### src/rtl/stream_demux_pkg.sv
// Shared constants and helpers for the 1-to-N stream demultiplexer.
// Kept separate so channel-count math is identical everywhere.
package stream_demux_pkg;

    localparam int DEFAULT_N = 8;
    localparam int DEFAULT_W = 8;

    function automatic int sel_width(input int n);
        return ($clog2(n) < 1) ? 1 : $clog2(n);
    endfunction

endpackage

### src/rtl/demux_slot.sv
// One-entry registered output slot with valid/ready drain.
// A load on a draining edge wins, so the slot refills without a bubble.
module demux_slot
    import stream_demux_pkg::*;
#(
    parameter int W = DEFAULT_W
) (
    input  logic         CLK,
    input  logic         nRST,
    input  logic         load,
    input  logic [W-1:0] load_data,
    input  logic         out_ready,
    output logic         out_valid,
    output logic [W-1:0] out_data,
    output logic         free
);

    logic         valid_q, valid_d;
    logic [W-1:0] data_q, data_d;

    always_ff @(posedge CLK or negedge nRST) begin
        if (!nRST) begin
            valid_q <= 1'b0;
            data_q  <= '0;
        end else begin
            valid_q <= valid_d;
            data_q  <= data_d;
        end
    end

    always_comb begin
        valid_d = valid_q;
        data_d  = data_q;
        if (load) begin
            valid_d = 1'b1;
            data_d  = load_data;
        end else if (valid_q && out_ready) begin
            valid_d = 1'b0;
        end
    end

    assign free      = !valid_q || out_ready;
    assign out_valid = valid_q;
    assign out_data  = data_q;

endmodule

### src/rtl/stream_demux.sv
// Parametrised 1-to-N stream demux with broadcast and a saturating
// counter for words addressed past the last channel.
module stream_demux
    import stream_demux_pkg::*;
#(
    parameter int N  = DEFAULT_N,
    parameter int W  = DEFAULT_W,
    parameter int CW = 8,
    localparam int SELW = sel_width(N)
) (
    input  logic            CLK,
    input  logic            nRST,
    input  logic [W-1:0]    IN_DATA,
    input  logic            IN_VALID,
    output logic            IN_READY,
    input  logic [SELW-1:0] SEL,
    input  logic            BCAST,
    output logic [N*W-1:0]  OUT_DATA,
    output logic [N-1:0]    OUT_VALID,
    input  logic [N-1:0]    OUT_READY,
    output logic [CW-1:0]   DROP_CNT
);

    logic [N-1:0]  free;
    logic [N-1:0]  load;
    logic [31:0]   sel_ext;
    logic          in_range;
    logic          sel_free;
    logic          accept;
    logic          drop;
    logic [CW-1:0] drop_cnt_q, drop_cnt_d;

    // Widened so the range test stays meaningful when N is a power of two.
    assign sel_ext  = 32'(SEL);
    assign in_range = sel_ext < 32'(N);

    always_comb begin
        sel_free = 1'b0;
        for (int i = 0; i < N; i++) begin
            if (sel_ext == 32'(i)) sel_free = free[i];
        end
    end

    always_comb begin
        if (BCAST)         IN_READY = &free;
        else if (in_range) IN_READY = sel_free;
        else               IN_READY = 1'b1;
    end

    assign accept = IN_VALID && IN_READY;
    assign drop   = accept && !BCAST && !in_range;

    always_comb begin
        load = '0;
        for (int i = 0; i < N; i++) begin
            load[i] = accept && (BCAST || sel_ext == 32'(i));
        end
    end

    for (genvar g = 0; g < N; g++) begin : g_slot
        demux_slot #(.W(W)) u_slot (
            .CLK       (CLK),
            .nRST      (nRST),
            .load      (load[g]),
            .load_data (IN_DATA),
            .out_ready (OUT_READY[g]),
            .out_valid (OUT_VALID[g]),
            .out_data  (OUT_DATA[g*W +: W]),
            .free      (free[g])
        );
    end

    always_ff @(posedge CLK or negedge nRST) begin
        if (!nRST) drop_cnt_q <= '0;
        else       drop_cnt_q <= drop_cnt_d;
    end

    always_comb begin
        drop_cnt_d = drop_cnt_q;
        if (drop && drop_cnt_q != '1) drop_cnt_d = drop_cnt_q + CW'(1);
    end

    assign DROP_CNT = drop_cnt_q;

endmodule

### config.mk
export PLATFORM = asap7
export DESIGN_NAME = stream_demux
export DESIGN_NICKNAME = d
export VERILOG_FILES = /design/src/rtl/stream_demux_pkg.sv /design/src/rtl/demux_slot.sv /design/src/rtl/stream_demux.sv
export SDC_FILE = /design/constraint.sdc
export NUM_CORES = 1
export LEC_CHECK = 0
export ABC_AREA = 1
export BUFFER_PORTS_ARGS = -buffer_cell BUFx2_ASAP7_75t_R
export CORE_ASPECT_RATIO = 0.5
export CORE_UTILIZATION = 45
export CORNER = TC
export CTS_CLUSTER_SIZE = 10
export DETAILED_ROUTE_END_ITERATION = 7
export PLACE_DENSITY = 0.67
export RECOVER_POWER = 25
export SKIP_LAST_GASP = 1
export SLEW_MARGIN = 5
export SYNTH_ARGS = -nofsm -noshare
export SYNTH_HDL_FRONTEND = slang
export SYNTH_SLANG_ARGS = --single-unit
export TNS_END_PERCENT = 100
### constraint.sdc
# times in ps, capacitances in fF
create_clock -name CLK -period 350 [get_ports CLK]
set_input_delay 70 -clock CLK [delete_from_list [all_inputs] [get_ports CLK]]
set_output_delay 70 -clock CLK [all_outputs]
set_load 1 [all_outputs]
== Yosys cells after proc, flatten, opt, wreduce, memory -nomap -nowiden ==
Index checks and enable logic that the tools add are counted.

* Register bits after elaboration: 80
* Logic and storage cells: 109

* Mux-type cells: 26
* $lt $le $gt $ge: 1
* Add/sub/neg operators: 1
* Reduce and logical (&&, ||, !) cells: 56
* Equality and inequality tests: 8

{| class="wikitable"
|+ Operators with widths
! kind !! count
|-
| logical NOT 32 bit || 1
|-
| two-way mux 1 bit || 26
|-
| logical AND 1 bit || 20
|-
| logical OR 1 bit || 16
|-
| nonzero test 2 bit || 8
|-
| equality test 3 bit, second input constant || 4
|-
| logical NOT 1 bit || 10
|-
| adder 8 x 1 -> 8 bit, second input constant || 1
|-
| inequality test 8 bit, second input constant || 1
|-
| AND reduction 8 bit || 1
|-
| equality test 3 x 2 -> 1 bit, second input constant || 2
|-
| < comparator 3 x 4 -> 1 bit, second input constant || 1
|-
| equality test 3 x 1 -> 1 bit, second input constant || 1
|}

== Logic depth before layout (Yosys ltp) ==
Gate-level depths: netlist of run 1.

* Depth after elaboration: 16
* Gate-level depth with buffers: 12
* Depth with buffers taken out: 10

== Cells and area by module ==
Synthesis of run 1 repeated with hierarchy kept, for this count alone.

* Cell total of the unflattened synthesis: 379
* Area total of the unflattened synthesis: 55.112 sq um

{| class="wikitable"
|+ By module, submodules not included
! module !! sequential area each (sq um) !! cells each !! area each (sq um) !! times used
|-
| demux_slot || 3.412 || 40 || 6.211 || 8
|-
| stream_demux || 0.000 || 59 || 5.424 || 1
|}

== Worst setup path after synthesis of run 1 ==
No wires, ideal clock.

* Path kind: input to register
* Start: input port SEL[1]
* End: register g_slot[7].u_slot.data_q[0]
* Required time: 328.4 ps
* Path slack: 55.1 ps
* Library setup time: 21.6 ps
* Stages: 12
* Arrival time: 273.3 ps
* Cells stage by stage: BUFx12f -> NAND2x2 -> NOR2x1 -> NAND2x1 -> NAND2x1 -> NOR2x1 -> AOI21x1 -> OAI21x1 -> BUFx10 -> BUFx12f -> OAI21x1 -> NAND2x2

* Longest elaborated chain between the ends: 13

{| class="wikitable"
|+ Ends and longest elaborated chain
! what !! line !! source
|-
| start, declared || stream_demux.sv:16 || <nowiki>input logic [SELW-1:0] SEL,</nowiki>
|-
| logical NOT 32 bit || stream_demux.sv:40 || <nowiki>if (sel_ext == 32'(i)) sel_free = free[i];</nowiki>
|-
| two-way mux 1 bit (8 in a row) || stream_demux.sv:40 ||
|-
| two-way mux 1 bit || stream_demux.sv:46 || <nowiki>else if (in_range) IN_READY = sel_free;</nowiki>
|-
| two-way mux 1 bit || stream_demux.sv:45 || <nowiki>if (BCAST) IN_READY = &free;</nowiki>
|-
| logical AND 1 bit || stream_demux.sv:50 || <nowiki>assign accept = IN_VALID && IN_READY;</nowiki>
|-
| logical AND 1 bit * || stream_demux.sv:56 || <nowiki>load[i] = accept && (BCAST || sel_ext == 32'(i));</nowiki>
|-
| end signal, assigned || demux_slot.sv:27 || <nowiki>data_q <= data_d;</nowiki>
|-
| end, declared || demux_slot.sv:19 || <nowiki>logic [W-1:0] data_q, data_d;</nowiki>
|}

Mark *: on every way between the ends. The rest lies on a longest branch, timed or not.
A chain may end at the register's enable or synchronous reset.

== Worst setup path in the final report of run 1 ==
* Start: register g_slot[3].u_slot.valid_q
* End: output port IN_READY

* Longest elaborated chain between the ends: 9

{| class="wikitable"
|+ Ends and longest elaborated chain
! what !! line !! source
|-
| start, declared || demux_slot.sv:18 || <nowiki>logic valid_q, valid_d;</nowiki>
|-
| start signal, assigned || demux_slot.sv:26 || <nowiki>valid_q <= valid_d;</nowiki>
|-
| logical NOT 1 bit * || demux_slot.sv:42 || <nowiki>assign free = !valid_q || out_ready;</nowiki>
|-
| logical OR 1 bit * || demux_slot.sv:42 ||
|-
| two-way mux 1 bit (5 in a row) || stream_demux.sv:40 ||
|-
| two-way mux 1 bit || stream_demux.sv:46 ||
|-
| two-way mux 1 bit * || stream_demux.sv:45 ||
|-
| end, declared || stream_demux.sv:15 || <nowiki>output logic IN_READY,</nowiki>
|}

Marked as above.

==> results.py, run 1 <==
metrics = {
    "global_route": {
        "grt_usage": 0.07949,
        "m2_usage": 0.1825,
        "grt_start_max_net_pins": 51,
        "grt_most_used_layer": "M2",
        "grt_pass1_wl_um": 2203,
        "grt_pass1_vias": 4263,
        "m3_usage": 0.1540,
        "grt-ovfl-total": 0,
        "grt_use_m4": 0.02942,
    },
    "clocking": {
        "cts_resized": 0,
        "numCtsBuffers": 9,
        "htree_levels": 3,
        "cts-root-buf": "BUFx4",
        "clockBufferDepth": 2,
        "cts_tree": "built",
        "cts_post_setup_buffers_inserted": 0,
        "cts_sinks": 72,
        "path_clk_slew_ps": 25,
        "hold_buffers": 0,
        "insertion_delay_ps": 63,
    },
    "floorplan": {
        "rows": 32,
        "dieArea_um2": 219.0,
        "coreArea_um2": 154.4,
        "ios": 104,
        "start_util": 0.4696,
        "dieWidth_um": 19.95,
        "die_y_um": 10.98,
    },
    "logic_synthesis": {
        "syn_area_per_cell_um2": 0.1520,
        "synthesis.area_um2": 72.52,
        "synth_seq_area_share": 0.3764,
        "yosysWarnings": 1,
        "synthDistinctLibCells": 25,
        "synthCells": 477,
        "synth_seq_cells": 72,
    },
    "route": {
        "drtIter0Drc": 113,
        "drc": 0,
        "dr.pass1.iters": 3,
        "avgViaCountPerCell": 6.315,
        "post_drt_wl_per_cell_um": 1.977,
        "ant_nets": 0,
        "vias": 4433,
        "routed_wl_um": 1388,
    },
    "timing": {
        "hold_slack_ps": 16.31,
        "final.period_utilization": 0.9644,
        "final-setup-viol-count": 0,
        "setup_tns_ps": 0,
        "worst_slack_ps": 12.46,
        "slew_headroom": 0.2512,
        "maxSlewViolCount": 0,
        "fin_crit_ps": 337.5,
        "skew_ps": 4.114,
        "worst_pin_slew_ps": 239.6,
        "rsz0062_at_grt": "no",
        "fmax_ghz": 2.963,
        "finalHoldViolCount": 0,
    },
    "layout": {
        "final_layout_size_suffix_gt1_frac": 0.3260,
        "syn2layout_area_growth_pct": 13.21,
        "n_antenna_cell": 0,
        "finalInstanceArea_um2": 82.10,
        "nNetsFinal": 656,
        "finish.utilization": 0.5316,
        "fill_cells": 826,
        "finalNonFillerCells": 702,
    },
    "pwr": {
        "fin_total_pwr_mw": 0.9538,
        "power.density_mw_per_mm2": 11620,
        "total_leakage_power_nw": 50.62,
        "ir_worst_vdd_mv": 2.551,
    },
    "worst_setup_path": {
        "path_delay_family": "simple AND/OR/NAND/NOR gates",
        "end_kind": "primary output",
        "critPathKind": "reg -> out",
        "path_cells": "NOR2x1 -> INVx1 -> AND4x1 -> NAND3x1 -> NAND2x1 -> BUFx2",
        "slowest_delay_ps": 65,
        "cp-start-kind": "flip-flop",
        "worstPathArrival_ps": 268,
        "path_buf_inv": 2,
        "path_max_fanout": 3,
        "required_ps": 280,
        "cp_slowest_cell": "DFFASRHQNx1",
    },
    "place": {
        "hpwl_um": 1042,
        "place_area_um2": 80.39,
        "post-place-ws_ps": 5.255,
        "placed_cells": 686,
        "io_buffers": 95,
        "gp_congestion": 0.5461,
    },
    "min_path": {
        "hp-class": "in -> async",
    },
    "run_status": {
        "status": "completed",
    },
    "job": {
        "maxCapViolations": 0,
    },
}
[registers in the layout, indices dropped and copies added (netlist names)]
register and count:
g_slot.u_slot.out_data 64, g_slot.u_slot.out_valid 8
[cells by family after synthesis]
| family | share of synthesized area |
|---|---|
| other cells | 0.001206 |
| flops | 0.3764 |
| compound gates | 0.1210 |
| buf+inv | 0.1478 |
| simple gates | 0.3536 |
[cell usage after synthesis]
| library cell | count | area, µm² |
|---|---|---|
| TIELOx1 | 1 | 0.04374 |
| INVx3 | 1 | 0.07290 |
| OAI21x1 | 66 | 7.698 |
| BUFx5 | 1 | 0.1166 |
| AND3x1 | 1 | 0.08748 |
| NAND3x1 | 69 | 11.07 |
| AND4x1 | 1 | 0.1021 |
| BUFx10 | 1 | 0.2041 |
| DFFASRHQNx1 | 72 | 27.29 |
| BUFx6f | 1 | 0.1458 |
| NAND2x2 | 62 | 9.040 |
| INVx2 | 6 | 0.3499 |
| INVx1 | 87 | 3.805 |
| NOR3x1 | 5 | 0.8019 |
| NAND2x1 | 17 | 1.487 |
| TIEHIx1 | 1 | 0.04374 |
| AND2x2 | 4 | 0.3499 |
| AOI21x1 | 2 | 0.2333 |
| AO21x1 | 8 | 0.6998 |
| BUFx3 | 3 | 0.2624 |
| NOR2x1 | 21 | 1.837 |
| OAI22x1 | 1 | 0.1458 |
| BUFx2 | 25 | 1.823 |
| NOR2x2 | 6 | 0.8748 |
| BUFx12f | 15 | 3.937 |
[layer usage]
layer | vias to the layer above | wire length [µm] | share of wire
M7 | - | 0 | 0
M6 | 0 | 0 | 0
M5 | 0 | 59 | 0.043
M4 | 71 | 140 | 0.10
M3 | 257 | 663 | 0.48
M2 | 2426 | 524 | 0.38
M1 | 1679 | - | -
[worst paths after layout]
kind	startpoint	end	slack (ps)	depth (start not counted)
max	g_slot[3].u_slot.out_valid	IN_READY	12	6
min	nRST	g_slot[1].u_slot.out_data[5]	16	1
max reg2reg	g_slot[0].u_slot.out_valid	g_slot[1].u_slot.out_data[4]	30	9
min reg2reg	g_slot[2].u_slot.out_data[3]	g_slot[2].u_slot.out_data[3]	66	3
max in group asynchronous	nRST	g_slot[6].u_slot.out_data[5]	170	2
min in group CLK	OUT_READY[3]	g_slot[3].u_slot.out_valid	37	3
[worst reg2reg max path, stage delays in order, from the launching register on]
cell and delay (ps):
DFFASRHQNx1 67, NOR2x1 27, INVx1 20, AND3x1 22, NAND3x1 24, INVx1 16, OAI21x1 27, BUFx10 40
OAI21x1 45, NAND2x2 16
[final cells by class]
class | instances | area (µm²) | share of cell area
Tie cell | 80 | 3.499 | 0.04262
Clock inverter | 4 | 0.3062 | 0.003729
Sequential cell | 72 | 27.29 | 0.3324
Inverter | 94 | 4.228 | 0.05150
Tap cell | 64 | 1.866 | 0.02273
Timing Repair Buffer | 113 | 9.010 | 0.1097
Clock buffer | 12 | 1.473 | 0.01794
Multi-Input combinational cell | 263 | 34.42 | 0.4193
[power breakdown]
group          leakage (nW)  internal, mW  total [mW]  switching [mW]
logic                  36.4         0.181       0.445           0.264
registers              12.1         0.315       0.338          0.0226
clock network          2.19        0.0819       0.171          0.0895
total                  50.6         0.578       0.954           0.376
[layout by cell type, fill, tap and decap left out]
| cell | netlist | layout |
|---|---|---|
| NAND2x1 | 17 | 17 |
| BUFx6f | 1 | 5 |
| OAI22x1 | 1 | 1 |
| AND3x1 | 1 | 1 |
| TIELOx1 | 1 | 8 |
| INVx3 | 1 | 4 |
| BUFx2 | 25 | 96 |
| AO21x1 | 8 | 8 |
| NAND3x1 | 69 | 69 |
| BUFx4 | 0 | 9 |
| DFFASRHQNx1 | 72 | 72 |
| BUFx8 | 0 | 2 |
| BUFx10 | 1 | 3 |
| BUFx3 | 3 | 10 |
| NOR2x2 | 6 | 6 |
| INVx1 | 87 | 87 |
| INVx4 | 0 | 1 |
| TIEHIx1 | 1 | 72 |
| NOR3x1 | 5 | 5 |
| AOI21x1 | 2 | 2 |
| NOR2x1 | 21 | 21 |
| NAND2x2 | 62 | 62 |
| OAI21x1 | 66 | 66 |
| AND2x2 | 4 | 4 |
| INVx2 | 6 | 6 |
| AND4x1 | 1 | 1 |
Power figures use the tool's default switching activity.
==> run 2: changes to the inputs <==
- CORE_UTILIZATION: 45 -> 40
- GPL_ROUTABILITY_DRIVEN: not set -> 1
- GPL_TIMING_DRIVEN: not set -> 0
- PLACE_DENSITY: 0.67 -> 0.61
==> results.py, run 2 (synthesized netlist as in run 1, its figures left out) <==
metrics = {
    "pwr": {
        "switchingPower_mw": 0.3843,
        "fin_total_pwr_mw": 0.9788,
        "switching_share": 0.3927,
        "power.density_mw_per_mm2": 11380,
        "total_leakage_power_nw": 57.99,
        "seq_power_share": 0.344,
        "comb_power_share": 0.488,
        "ir_worst_vdd_mv": 2.825,
        "p_int_mw": 0.5944,
        "clkPwrFrac": 0.167,
    },
    "clocking": {
        "cts_sinks": 72,
        "cts_post_setup_buffers_inserted": 0,
        "cts_tree": "built",
        "htree_levels": 3,
        "cts-root-buf": "BUFx4",
        "path_clk_slew_ps": 25,
        "numCtsBuffers": 9,
        "insertion_delay_ps": 63,
        "clockBufferDepth": 2,
    },
    "global_route": {
        "grt_start_max_net_pins": 35,
        "grt_pass1_wl_um": 2330,
        "grt_usage": 0.07752,
        "grt_pass1_vias": 4375,
        "grt-ovfl-total": 0,
    },
    "layout": {
        "finish.utilization": 0.4929,
        "finalInstanceArea_um2": 86.01,
        "fill_cells": 951,
        "n_antenna_cell": 0,
        "largest_register_ffs": 64,
        "final_layout_size_suffix_gt1_frac": 0.3475,
        "nNetsFinal": 677,
        "multiInputGateArea_um2": 34.42,
        "syn2layout_area_growth_pct": 18.60,
        "finalNonFillerCells": 727,
        "layout_common_cells": "114 x BUFx2, 87 x INVx1, 72 x DFFASRHQNx1, 72 x TIEHIx1, 69 x NAND3x1",
        "final_common_cell": "BUFx2",
        "final-seq-area_um2": 27.29,
    },
    "timing": {
        "maxSlewViolCount": 0,
        "final-setup-viol-count": 0,
        "fin_crit_ps": 334.4,
        "worst_pin_slew_ps": 163.1,
        "slew_headroom": 0.4902,
        "final.period_utilization": 0.9555,
        "setup_tns_ps": 0,
        "finalHoldViolCount": 0,
        "skew_ps": 3.859,
        "rsz0062_at_grt": "no",
        "fmax_ghz": 2.990,
        "hold_slack_ps": 17.87,
        "worst_slack_ps": 15.56,
    },
    "worst_setup_path": {
        "path_max_fanout": 3,
        "cp-start-kind": "flip-flop",
        "required_ps": 280,
        "r2r-start": "g_slot[1].u_slot.out_valid",
        "critPathKind": "reg -> out",
        "startpoint": "g_slot[7].u_slot.out_valid",
        "worstPathArrival_ps": 264,
        "end_kind": "primary output",
    },
    "place": {
        "place_area_um2": 84.77,
        "gp_congestion": 0.5416,
        "post-place-ws_ps": 13.14,
        "io_buffers": 85,
        "placed_cells": 710,
        "hpwl_um": 1137,
    },
    "floorplan": {
        "coreArea_um2": 174.5,
        "start_util": 0.4156,
        "ios": 104,
        "dieArea_um2": 242.4,
        "rows": 34,
        "die_y_um": 11.52,
        "dieWidth_um": 21.04,
    },
    "route": {
        "vias": 4497,
        "wl_m2_um": 592,
        "drc": 0,
        "wl_m3_um": 685,
        "post_drt_wl_per_cell_um": 2.025,
        "avgViaCountPerCell": 6.186,
        "dr.pass1.iters": 4,
        "routed_wl_um": 1472,
        "wl_m4_um": 133,
        "ant_nets": 0,
        "drtIter0Drc": 84,
        "highest_layer": "M5",
    },
    "job": {
        "maxCapViolations": 0,
    },
    "run_status": {
        "status": "completed",
    },
    "min_path": {
        "hp-class": "in -> async",
    },
}
==> run 2: final timing paths <==
kind / end / slack (ps) / cells after the start
setup / recovery: IN_READY / 16 / 6
hold / removal: g_slot[1].u_slot.out_data[3] / 18 / 2
setup reg to reg: g_slot[7].u_slot.out_data[4] / 53 / 10
hold reg to reg: g_slot[4].u_slot.out_data[5] / 66 / 3
max in group asynchronous: g_slot[4].u_slot.out_data[2] / 122 / 4
min in group CLK: g_slot[3].u_slot.out_valid / 37 / 3
==> run 2: final cells by class <==
cell class | count | area share
Buffer | 46 | 0.07544
Clock buffer | 12 | 0.01560
Clock inverter | 4 | 0.003899
Inverter | 94 | 0.04916
Multi-Input combinational cell | 263 | 0.4002
Sequential cell | 72 | 0.3173
Tap cell | 68 | 0.02305
Tie cell | 80 | 0.04068
Timing Repair Buffer | 88 | 0.07459
==> run 2: what timing repair did <==
item,CTS,global route
endpoints found under the setup margin,0,0
hold buffers,1,0
hold endpoints to repair,11,0
gates resized for setup,0,0
==> run 2: per-layer routing <==
layer	track usage	up-vias
M7	0	-
M4	0.03040	75
M1	-	1721
M3	0.1467	236
M6	0	0
M5	0.02210	0
M2	0.1817	2465
==> run 2: worst max-delay path, stage by stage, from the launching register on <==
cell and delay [ps]:
DFFASRHQNx1 64, NOR2x1 25, INVx1 19, AND4x1 36, NAND3x1 18, NAND2x1 18
BUFx2 21
==> run 2: power by group through the flow <==
stage	clock [mW]	combinational [mW]	sequential [mW]
after floorplan	0	0.358	0.342
after global placement	0	0.480	0.344
after detailed placement	0	0.486	0.344
after CTS	0.167	0.487	0.338
after global routing	0.174	0.507	0.341
final	0.164	0.478	0.337
